## src/rtl/data_mem_access_ctrl.sv

```systemverilog
// Load/store sequencer for a word-wide data memory: sub-word stores by
// read-modify-write, sign/zero-extended loads, and fault screening up front.
module data_mem_access_ctrl #(
  parameter int DEPTH = 1024
) (
  input  logic        clk,
  input  logic        reset,
  input  logic        req_valid,
  output logic        req_ready,
  input  logic        req_write,
  input  logic [1:0]  req_size,
  input  logic        req_unsigned,
  input  logic [31:0] req_addr,
  input  logic [31:0] req_wdata,
  output logic        resp_valid,
  output logic [31:0] resp_rdata,
  output logic        resp_fault,
  output logic [31:0] mem_addr,
  output logic        mem_write_enable,
  output logic [31:0] mem_write_data,
  input  logic [31:0] mem_read_data
);

  localparam logic [31:0] DEPTH_W = 32'(DEPTH);

  typedef enum logic [1:0] {IDLE, ACCESS, WRITE, RESP} state_t;

  state_t      state, state_nxt;
  logic        write_p0;
  logic [1:0]  size_p0;
  logic        uns_p0;
  logic [1:0]  lane_p0;
  logic [31:0] wdata_p0;
  logic        fault_p0;
  logic [31:0] word_p1;
  logic        req_fault;
  logic        word_store;

  function automatic logic [31:0] load_extend(input logic [31:0] word, input logic [1:0] size,
                                              input logic [1:0] lane, input logic uns);
    logic signed [7:0]  b;
    logic signed [15:0] h;
    logic signed [31:0] sx;
    logic [31:0]        r;
    case (lane)
      2'd0:    b = word[7:0];
      2'd1:    b = word[15:8];
      2'd2:    b = word[23:16];
      default: b = word[31:24];
    endcase
    h  = lane[1] ? word[31:16] : word[15:0];
    sx = '0;
    r  = word;
    if (size == 2'b00) begin
      sx = b;
      r  = uns ? {24'h0, b} : sx;
    end else if (size == 2'b01) begin
      sx = h;
      r  = uns ? {16'h0, h} : sx;
    end
    return r;
  endfunction

  function automatic logic [31:0] store_merge(input logic [31:0] word, input logic [31:0] wdata,
                                              input logic [1:0] size, input logic [1:0] lane);
    logic [31:0] r;
    r = word;
    if (size == 2'b00) begin
      case (lane)
        2'd0:    r[7:0]   = wdata[7:0];
        2'd1:    r[15:8]  = wdata[7:0];
        2'd2:    r[23:16] = wdata[7:0];
        default: r[31:24] = wdata[7:0];
      endcase
    end else if (size == 2'b01) begin
      if (lane[1]) r[31:16] = wdata[15:0];
      else         r[15:0]  = wdata[15:0];
    end else begin
      r = wdata;
    end
    return r;
  endfunction

  always_comb begin
    req_fault = 1'b0;
    case (req_size)
      2'b01:   req_fault = req_addr[0];
      2'b10:   req_fault = (req_addr[1:0] != 2'b00);
      2'b11:   req_fault = 1'b1;
      default: req_fault = 1'b0;
    endcase
    if ({2'b00, req_addr[31:2]} >= DEPTH_W) req_fault = 1'b1;
  end

  assign word_store = write_p0 && (size_p0 == 2'b10);

  always_ff @(posedge clk or posedge reset) begin
    if (reset) state <= IDLE;
    else       state <= state_nxt;
  end

  always_comb begin
    state_nxt = state;
    case (state)
      IDLE:    if (req_valid) state_nxt = req_fault ? RESP : ACCESS;
      ACCESS:  state_nxt = (!write_p0 || word_store) ? RESP : WRITE;
      WRITE:   state_nxt = RESP;
      default: state_nxt = IDLE;
    endcase
  end

  // p0: request latched at acceptance; p1: memory word captured in ACCESS
  always_ff @(posedge clk or posedge reset) begin
    if (reset) begin
      write_p0 <= 1'b0;
      size_p0  <= 2'b00;
      uns_p0   <= 1'b0;
      lane_p0  <= 2'b00;
      wdata_p0 <= '0;
      fault_p0 <= 1'b0;
      mem_addr <= '0;
      word_p1  <= '0;
    end else begin
      if (state == IDLE && req_valid) begin
        write_p0 <= req_write;
        size_p0  <= req_size;
        uns_p0   <= req_unsigned;
        lane_p0  <= req_addr[1:0];
        wdata_p0 <= req_wdata;
        fault_p0 <= req_fault;
        // A faulting request leaves the memory address untouched.
        if (!req_fault) mem_addr <= {2'b00, req_addr[31:2]};
      end
      if (state == ACCESS) word_p1 <= mem_read_data;
    end
  end

  always_comb begin
    req_ready        = (state == IDLE);
    resp_valid       = (state == RESP);
    resp_fault       = (state == RESP) && fault_p0;
    resp_rdata       = '0;
    mem_write_enable = 1'b0;
    mem_write_data   = '0;
    case (state)
      ACCESS: if (word_store) begin
        mem_write_enable = 1'b1;
        mem_write_data   = wdata_p0;
      end
      WRITE: begin
        mem_write_enable = 1'b1;
        mem_write_data   = store_merge(word_p1, wdata_p0, size_p0, lane_p0);
      end
      RESP: if (!write_p0 && !fault_p0) resp_rdata = load_extend(word_p1, size_p0, lane_p0, uns_p0);
      default: ;
    endcase
  end

endmodule

```

## config.mk

```make
export PLATFORM = asap7
export DESIGN_NAME = data_mem_access_ctrl
export DESIGN_NICKNAME = d
export VERILOG_FILES = /design/src/rtl/data_mem_access_ctrl.sv
export SDC_FILE = /design/constraint.sdc
export NUM_CORES = 1
export LEC_CHECK = 0
export ABC_CLOCK_PERIOD_IN_PS = 1150
export BUFFER_PORTS_ARGS = -buffer_cell BUFx4_ASAP7_75t_R
export CORE_MARGIN = 1.2
export CORE_UTILIZATION = 59
export CORNER = WC
export DETAILED_ROUTE_END_ITERATION = 12
export HOLD_SLACK_MARGIN = 6.0
export PLACE_DENSITY = 0.88
export SYNTH_ARGS = -nofsm -noshare
export SYNTH_HDL_FRONTEND = slang
export SYNTH_SLANG_ARGS = --single-unit
```

## constraint.sdc

```tcl
# times in ps, capacitances in fF
create_clock -name clk -period 1150 [get_ports clk]
set_input_delay 172.5 -clock clk [delete_from_list [all_inputs] [get_ports clk]]
set_output_delay 172.5 -clock clk [all_outputs]
set_load 1 [all_outputs]
```

==> metrics, run 1 <==
# nets final=between 1,000 and 1,500; Vert. Die Dim=around 15 um; die width=approximately 15 um; RSZ-0062 raised after global routing=false; Avg Vias per Cell=7.624; Period minus WS final=between 800 and 900 ps; type of destination of the critical path=output port; core box area=approximately 160 um2; post-route ant nets=0; Placed Area=122.2 um2; 1st-iter DRT viols=between 300 and 400; grt ovf=0; Clk Latency, worst-skew pair=approximately 100 ps; hold path depth=1; Critical Path RT=roughly 980 ps; Sink Count=around 100; Startpoint Class=register; full die area=237.5 um2; Synth Warn #=1; H-tree depth=3; Mapped Area=between 90 and 100 um2; Max Clock Freq=1152 MHz; Post-synth ARST share=100.0%; r2r worst-path depth=4; #FFs+latches synth=roughly 100; post-synth cell types=32; Crit Path Class=reg -> out; pin count of the biggest net entering global routing=78; IO Port Bufs=200; combinational family with the most area after synthesis=compound AO/OA/AOI/OAI gates; Post-CTS Setup Inserts=0; CTS root buffer=BUFx4; total track usage=between 10% and 20%; I/O Pins=between 200 and 250; Max Cap Violations=0; drt wl/cell=approximately 2.4 um; top-area cell type share of the netlist area=between 30 and 40%; drt drc=0; top_reg_cell synth=DFFASRHQNx1; first-pass GRT wire length=approximately 4000 um; Resized Gates After CTS=0; # hold bufs at CTS=0; Syn-to-layout area delta=24.93%; sequential share of the synthesized area=slightly below 40%; CTS buffer count=9; worst vdd ir=1.537 mV; ratio of cells with drive above 1 in the final layout=around two fifths; n_diodes=0; Final Max Tran Viols=0; Vias=between 8,000 and 9,000; Leakage=~1500 nW; slew at the pin closest to its max-slew limit=approximately 270 ps; Tightest Hold Check Type=reg -> reg; clk slew on worst S/H paths=~50 ps; fin area=124.8 um2; WL final=about 2700 um; status=complete, no violations; Power per Cell Area=a little over 4000 nW/um2; most frequent cells after synthesis=OA21x2 (115), DFFASRHQNx1 (103), NAND2x1 (92); Compound-Gate Fraction of Synth Area=between 30% and 40%; setup violators final=0; Tcrit/Tclk final=about 75%; Post-Synthesis Cells=759; setup TNS=0 ps; CTS tree=done; count leader, synth=OA21x2; syn avg cell area=0.1316 um2; TritonRoute pass-1 iters=4; RD Place Congestion=around 0.62; post-synthesis adder-cell area fraction=0%; Worst Path Max Fanout=33; final-report hold violation count=0; vias in the first global route=just under 8,000; simple-gate share of the synthesized area=19.33%; Worst EP arrival=~700 ps; Relative slew margins=around 16%; xor and xnor area share after synthesis=0%; dominant cells by area after synthesis=DFFASRHQNx1 (39%), OA21x2 (12%), NAND2x1 (8.1%); total power=between 0.0005 and 0.0006 W; CTS max path bufs=2; num rows=47; largest area contributor in the netlist=DFFASRHQNx1; Starting Density=60.73%; post-DP HPWL=just over 2000 um; Fin Clk Skew=7.034 ps
## flip-flops by register name (all words and copies together), names as in the netlist
name,flops
uns_p0,1
wdata_p0,32
size_p0,2
state,2
lane_p0,2
word_p1,32
write_p0,1
mem_addr,30
fault_p0,1
## per-stage QoR
| step | util [%] | hold WS, ps | instances | setup slack, ps |
|---|---|---|---|---|
| finish | 75.87 | 84.13 | 1105 | 282.1 |
| global route | 75.87 | 86.53 | 1105 | 255.4 |
| CTS | 75.87 | 83.76 | 1105 | 286.0 |
| detailed placement | 74.31 | 84.28 | 1089 | 405.5 |
| global placement | 74.31 | 84.36 | 1089 | 415.3 |
| floorplan | - | 81.07 | 862 | 493.9 |
## kinds of logic (layout without fill, tap and decap cells)
logic type,count (synthesis),after routing
other,2,105
AOI/OAI and AO/OA,282,282
DFF,103,103
and+or+nand+nor,212,212
buffers and inverters,160,309
## path summary, 6_finish.rpt
path                             startpoint        endpoint  slack [ps]
worst max-delay path             lane_p0[1]  resp_rdata[12]         282
worst min-delay path            mem_addr[3]     mem_addr[3]          84
min in group asynchronous             reset    mem_addr[11]         130
worst max register to register     state[0]     word_p1[11]         503
max in group asynchronous             reset     wdata_p0[3]         805
worst min register to register  mem_addr[3]     mem_addr[3]          84
## worst max-delay path: stages, from the launching register on
cell	delay [ps]
DFFASRHQNx1	166
BUFx2	140
NAND2x1	34
OA211x2	70
OAI21x1	81
AOI21x1	42
BUFx4	53
## metal layers
metal	wire length, um	global-route usage, %	part of all wire, %
M2	823	28.56	31
M5	140	5.069	5.2
M4	432	5.764	16
M7	0	0	0
M6	0	0	0
M3	1289	26.52	48
## cells in the final DEF, fill, tap and decap left out
master | netlist | layout
INVx5 | 0 | 2
BUFx5 | 0 | 1
AND4x1 | 19 | 19
INVx3 | 1 | 2
INVx2 | 2 | 2
OR2x2 | 1 | 1
AO221x1 | 22 | 22
OAI21x1 | 9 | 9
OR3x1 | 11 | 11
TIELOx1 | 1 | 2
DFFASRHQNx1 | 103 | 103
AND2x2 | 31 | 31
NAND2x2 | 1 | 1
CKINVDCx8 | 0 | 1
OA21x2 | 115 | 115
AOI211x1 | 10 | 10
OAI22x1 | 17 | 17
NOR2x1 | 27 | 27
AO21x1 | 48 | 48
CKINVDCx6p67 | 0 | 2
NAND3x1 | 3 | 3
OR4x1 | 12 | 12
AND3x1 | 14 | 14
OR5x1 | 1 | 1
INVx1 | 79 | 78
TIEHIx1 | 1 | 103
AOI21x1 | 26 | 26
INVx4 | 0 | 1
BUFx2 | 56 | 10
OA211x2 | 23 | 23
AO32x1 | 10 | 10
AOI22x1 | 1 | 1
CKINVDCx10 | 0 | 1
AO22x1 | 1 | 1
BUFx4 | 0 | 209
NAND2x1 | 92 | 92
## area by class of cell
cell class	instances	area, um2
tie	105	4.593
timing repair buffer	211	21.26
tap	94	2.741
sequential	103	39.05
clock inverter	7	1.648
fill	843	39.69
clock buffer	9	0.9185
inverter	82	3.689
multi-input combinational	494	50.88
## power breakdown
part,internal [W],switching (W)
clock,0.0000155,0.0000335
sequential,0.000119,0.0000527
combinational,0.000153,0.000140
total,0.000288,0.000226
(Power assumes the default switching activity.)
==> inputs of run 2 (changes only) <==
==> config.mk (replaced) <==
export PLATFORM = asap7
export DESIGN_NAME = data_mem_access_ctrl
export DESIGN_NICKNAME = d
export VERILOG_FILES = /design/src/rtl/data_mem_access_ctrl.sv
export SDC_FILE = /design/constraint.sdc
export NUM_CORES = 1
export LEC_CHECK = 0
export ABC_CLOCK_PERIOD_IN_PS = 710
export BUFFER_PORTS_ARGS = -buffer_cell BUFx4_ASAP7_75t_R
export CORE_MARGIN = 1.2
export CORE_UTILIZATION = 50
export CORNER = WC
export DETAILED_ROUTE_END_ITERATION = 12
export HOLD_SLACK_MARGIN = 6.0
export PLACE_DENSITY = 0.8
export SYNTH_ARGS = -nofsm -noshare
export SYNTH_HDL_FRONTEND = slang
export SYNTH_SLANG_ARGS = --single-unit
==> constraint.sdc (replaced) <==
# times in ps, capacitances in fF
create_clock -name clk -period 710 [get_ports clk]
set_input_delay 106.5 -clock clk [delete_from_list [all_inputs] [get_ports clk]]
set_output_delay 106.5 -clock clk [all_outputs]
set_load 1 [all_outputs]
==> run 2 against run 1 <==
  * Count of clock-buffer cells in the layout stayed put
  * Die area is 15% higher
  * Combinational power is 65% higher
  * Sequential power is 61% higher
  * Sequential share of layout area is 0.32 points lower
  * Global-route usage is 1.5 points lower
  * Clock skew is 0.86 ps higher
  * Wire length is 3.0% higher
  * Critical endpoint is now mem_write_data[31]
  * Flip-flop and latch count stayed put
  * Critical path depth stayed put
  * Highest routed layer unchanged
  * Via count is 0.23% higher
  * Final area is 1.0% higher
==> metrics, run 2 (synthesized netlist as in run 1, its figures left out) <==
Period minus WS final=686.3 ps; TritonRoute pass-1 iters=5 (was 4); Leakage=1479 nW (was 1458 nW); critical path's largest stage delay=158 ps (was 166 ps); # hold bufs at CTS=0 (unchanged); Max Clock Freq=between 1000 and 1500 MHz; clk slew on worst S/H paths=53 ps (was 50 ps); Max Cap Violations=0 (unchanged); H-tree depth=3 (unchanged); Vert. Die Dim=16.53 um (was 15.41 um); Top Registers=wdata_p0: 32 flops, word_p1: 32 flops, mem_addr: 30 flops (unchanged); 1st-iter DRT viols=316 (was 339); type of destination of the critical path=output port (unchanged); CTS buffer count=9 (unchanged); RD Place Congestion=0.5953 (was 0.6202); DP Worst Slack=121.5 ps (was 405.5 ps); Tcrit/Tclk final=96.66%; drt drc=0 (unchanged); Crit Path Class=reg -> out (unchanged); setup violators final=0 (unchanged); Fin Clk Skew=7.893 ps (was 7.034 ps); Power per Cell Area=6684 nW/um2 (was 4130 nW/um2); ratio of cells with drive above 1 in the final layout=40.61% (was 39.76%); Relative slew margins=30.40% (was 15.80%); die width=16.53 um (was 15.41 um); core box area=193.3 um2 (was 164.5 um2); final-report hold violation count=0 (unchanged); CTS root buffer=BUFx4 (unchanged); IO Port Bufs=200 (unchanged); first-pass GRT wire length=4188 um (was 4093 um); CTS max path bufs=2 (unchanged); I/O Pins=203 (unchanged); drt wl/cell=2.461 um (was 2.431 um); Starting Density=51.66% (was 60.73%); RSZ-0062 raised after global routing=false (unchanged); most frequent cells in the layout=BUFx4 (209), OA21x2 (115), DFFASRHQNx1 (103), TIEHIx1 (103), NAND2x1 (92) (unchanged); slew at the pin closest to its max-slew limit=222.7 ps (was 269.5 ps); post-route ant nets=0 (unchanged); Startpoint Class=register (unchanged); # nets final=1,120 (was 1,109); total track usage=11.91% (was 13.43%); CP Cell Sequence=NAND2x1 -> BUFx2 -> AOI211x1 -> AO221x1 -> AO21x1 -> BUFx4 (was BUFx2 -> NAND2x1 -> OA211x2 -> OAI21x1 -> AOI21x1 -> BUFx4); Syn-to-layout area delta=26.23% (was 24.93%); Avg Vias per Cell=7.512 (was 7.624); num rows=51 (was 47); Worst path slowest cell=DFFASRHQNx1 (unchanged); Setup WS post-layout=23.69 ps (was 282.1 ps); grt ovf=0 (unchanged); vias in the first global route=7,529 (was 7,751); pin count of the biggest net entering global routing=78 (unchanged); post-DP HPWL=2106 um (was 2051 um); Vias=8,443 (was 8,424); full die area=273.3 um2 (was 237.5 um2); Clk Latency, worst-skew pair=101 ps (was 102 ps); Final Max Tran Viols=0 (unchanged); most common cell after layout, fill and taps aside=BUFx4 (unchanged); n_diodes=0 (unchanged); WL final=2766 um (was 2686 um); CTS tree=done (unchanged); Critical Path RT=604 ps (was 978 ps); Worst EP arrival=580 ps (was 695 ps); end-of-flow core utilization=65.21% (was 75.87%); worst vdd ir=2.326 mV (was 1.537 mV); setup TNS=0 ps (unchanged); Layout fillers=1,120 (was 843); Tightest Hold Check Type=in -> reg (was reg -> reg); Sink Count=103 (unchanged); status=complete, no violations (unchanged); Worst Path Max Fanout=11 (was 33)
run 2: path summary, 6_finish.rpt:
kind | endpoint | from | slack [ps] | depth (start not counted)
hold / removal | word_p1[25] | mem_read_data[25] | 41 | 2
setup reg to reg | mem_addr[19] | state[1] | 195 | 5
max in group asynchronous | wdata_p0[22] | reset | 476 | 3
min in group asynchronous | mem_addr[22] | reset | 43 | 2
setup / recovery | mem_write_data[31] | size_p0[1] | 24 | 6
hold reg to reg | mem_addr[7] | mem_addr[7] | 84 | 1
run 2: final cells by class:
| type | instances | area [um2] | share of cell area (%) |
|---|---|---|---|
| Multi-Input combinational cell | 494 | 50.96 | 40.42 |
| Clock buffer | 9 | 0.9185 | 0.7286 |
| Inverter | 82 | 3.689 | 2.926 |
| Tap cell | 102 | 2.974 | 2.359 |
| Timing Repair Buffer | 222 | 22.26 | 17.66 |
| Sequential cell | 103 | 39.05 | 30.97 |
| Clock inverter | 7 | 1.633 | 1.295 |
| Tie cell | 105 | 4.593 | 3.643 |
run 2: worst max-delay path, delay by kind of cell (launching register included):
family,cells,cell delay (ps)
compound gates,3,116
buf+inv,2,110
flops,1,158
simple gates,1,93
run 2: repair_timing:
item	CTS	global route
gates resized for setup	0	5
setup buffers	0	5
setup endpoints to repair	0	40
run 2: routing by layer:
| layer | vias to the layer above | routed length [um] | track usage, % |
|---|---|---|---|
| M7 | - | 0 | 0 |
| M6 | 0 | 0 | 0 |
| M5 | 0 | 105 | 3.579 |
| M4 | 112 | 419 | 5.683 |
| M3 | 772 | 1323 | 22.92 |
| M2 | 4539 | 918 | 26.33 |
| M1 | 3020 | - | - |
run 2: where the power goes:
group,switching (W),internal [W]
Sequential,0.0000841,0.000193
Combinational,0.000232,0.000253
Clock,0.0000539,0.0000250
Total,0.000370,0.000471
run 2: through the flow:
| step | hold slack (ps) | total power, W | cell area, um2 | std cells |
|---|---|---|---|---|
| finish | 40.58 | 0.0008427 | 126.1 | 1124 |
| global route | 32.12 | 0.0008688 | 126.1 | 1124 |
| CTS | 37.23 | 0.0008331 | 125.6 | 1119 |
| detailed placement | 85.34 | 0.0007558 | 123.0 | 1103 |
| global placement | 84.25 | 0.0007514 | 123.0 | 1103 |
| floorplan | 81.07 | 0.0006535 | 104.4 | 862 |
==> inputs of run 3 (changes only) <==
--- a/config.mk
+++ b/config.mk
@@ -12,7 +12,7 @@
 export CORNER = WC
 export DETAILED_ROUTE_END_ITERATION = 12
 export HOLD_SLACK_MARGIN = 6.0
-export PLACE_DENSITY = 0.8
+export PLACE_DENSITY = 0.86
 export SYNTH_ARGS = -nofsm -noshare
 export SYNTH_HDL_FRONTEND = slang
 export SYNTH_SLANG_ARGS = --single-unit
==> run 3 against run 2 <==
  * Hold slack got worse by 4.6 ps
  * Non-clock buffer count grew 5
  * Largest cell class unchanged
  * Die area did not move
  * Final area rose by 0.12%
  * Utilization rose by 0.075 points
  * Clock skew is 0.39 ps lower
  * Final cell count is 0.44% higher
==> metrics, run 3 (synthesized netlist as in run 1, its figures left out) <==
core box area=193.3 um2 (unchanged); full die area=273.3 um2 (unchanged); pin count of the biggest net entering global routing=78 (unchanged); ratio of cells with drive above 1 in the final layout=40.70% (was 40.61%); final-report hold violation count=0 (unchanged); setup TNS=0 ps (unchanged); most common cell after layout, fill and taps aside=BUFx4 (unchanged); H-tree depth=3 (unchanged); RSZ-0062 raised after global routing=false (unchanged); Fin Clk Skew=7.506 ps (was 7.893 ps); final std cells w/o fill=1,129 (was 1,124); Layout fillers=1,004 (was 1,120); slew at the pin closest to its max-slew limit=250.5 ps (was 222.7 ps); Crit Path Class=reg -> out (unchanged); CTS tree=done (unchanged); RD Place Congestion=0.5970 (was 0.5953); IO Port Bufs=200 (unchanged); CP startpoint=size_p0[1] (unchanged); Vert. Die Dim=16.53 um (unchanged); post-DP HPWL=2078 um (was 2106 um); Sink Count=103 (unchanged); first-pass GRT wire length=4125 um (was 4188 um); Tightest Hold Check Type=in -> async (was in -> reg); placed insts=1,104 (was 1,103); total track usage=11.69% (was 11.91%); Tcrit/Tclk final=97.61% (was 96.66%); die width=16.53 um (unchanged); grt ovf=0 (unchanged); Top Registers=wdata_p0: 32 flops, word_p1: 32 flops, mem_addr: 30 flops (unchanged); TritonRoute pass-1 iters=4 (was 5); # nets final=1,125 (was 1,120); # hold bufs at CTS=0 (unchanged); Vias=8,368 (was 8,443); 1st-iter DRT viols=298 (was 316); end-of-flow core utilization=65.29% (was 65.21%); status=complete, no violations (unchanged); Final Max Tran Viols=0 (unchanged); n_diodes=0 (unchanged); Period minus WS final=693.0 ps (was 686.3 ps); Worst EP arrival=587 ps (was 580 ps); CTS max path bufs=2 (unchanged); Starting Density=51.66% (unchanged); most frequent cells in the layout=BUFx4 (209), OA21x2 (115), DFFASRHQNx1 (103), TIEHIx1 (103), NAND2x1 (92) (unchanged); Avg Vias per Cell=7.412 (was 7.512); post-route ant nets=0 (unchanged); Leakage=1484 nW (was 1479 nW); vias in the first global route=7,519 (was 7,529); CTS buffer count=9 (unchanged); FF-to-FF Start=state[0] (was state[1]); Clk Latency, worst-skew pair=103 ps (was 101 ps); Startpoint Class=register (unchanged); worst vdd ir=2.689 mV (was 2.326 mV); type of destination of the critical path=output port (unchanged); I/O Pins=203 (unchanged); Power per Cell Area=6707 nW/um2 (was 6684 nW/um2); clk slew on worst S/H paths=53 ps (about the same); drt drc=0 (unchanged); Syn-to-layout area delta=26.38% (was 26.23%); WL final=2726 um (was 2766 um); setup violators final=0 (unchanged); Critical Path RT=604 ps (about the same); CTS root buffer=BUFx4 (unchanged); Max Cap Violations=0 (unchanged); num rows=51 (unchanged); Max Clock Freq=1443 MHz (was 1457 MHz); drt wl/cell=2.415 um (was 2.461 um); Worst Path Max Fanout=25 (was 11); Relative slew margins=21.71% (was 30.40%)
-- run 3: final cells by class --
type / instances / area (um2) / share of cell area (%)
clock inverters: 7 / 1.487 / 1.178
multi-input cells: 494 / 50.88 / 40.31
inverters: 82 / 3.689 / 2.922
clock buffers: 9 / 0.9185 / 0.7277
flip-flops and latches: 103 / 39.05 / 30.93
well taps: 102 / 2.974 / 2.356
tie cells: 105 / 4.593 / 3.639
repair buffers: 227 / 22.63 / 17.93
-- run 3: timing repair --
item,in CTS,in global routing
setup buffers,6,3
hold endpoints to repair,0,0
gates resized for setup,1,0
endpoints found under the setup margin,12,25
pin swaps,0,0
-- run 3: worst paths after layout --
kind                                      end  slack (ps)  cells after the start
max                        mem_write_data[28]          17                      5
min                              mem_addr[22]          36                      2
max reg2reg                      mem_addr[10]         203                      6
min reg2reg                       mem_addr[4]          84                      1
max in group asynchronous         word_p1[12]         477                      3
min in group clk                  word_p1[17]          39                      2
-- run 3: report_power, final --
group | internal (W) | switching [W]
Sequential | 0.000193 | 0.0000818
Combinational | 0.000255 | 0.000235
Clock | 0.0000252 | 0.0000550
Total | 0.000473 | 0.000372
-- run 3: stage by stage --
stage	total power [W]	setup WS, ps	cell area [um2]	hold WS, ps
CTS	0.0008372	2.657	126.0	37.34
global route	0.0008716	0.4021	126.2	30.79
global placement	0.0007498	118.1	123.1	84.34
floorplan	0.0006535	119.9	104.4	81.07
detailed placement	0.0007546	114.8	123.1	84.29
finish	0.0008466	16.99	126.2	35.95
-- run 3: per-layer routing --
metal | track usage, % | up-vias | wire, um
M7 | 0 | - | 0
M6 | 0 | 0 | 0
M5 | 3.447 | 0 | 112
M4 | 6.175 | 128 | 456
M3 | 22.22 | 848 | 1277
M2 | 25.67 | 4362 | 879
M1 | - | 3030 | -
-- run 3: critical path: stages (launching register included) --
cell         delay (ps)
DFFASRHQNx1         147
BUFx3                82
AND2x2               91
AO32x1               68
AO32x1               50
BUFx4                43
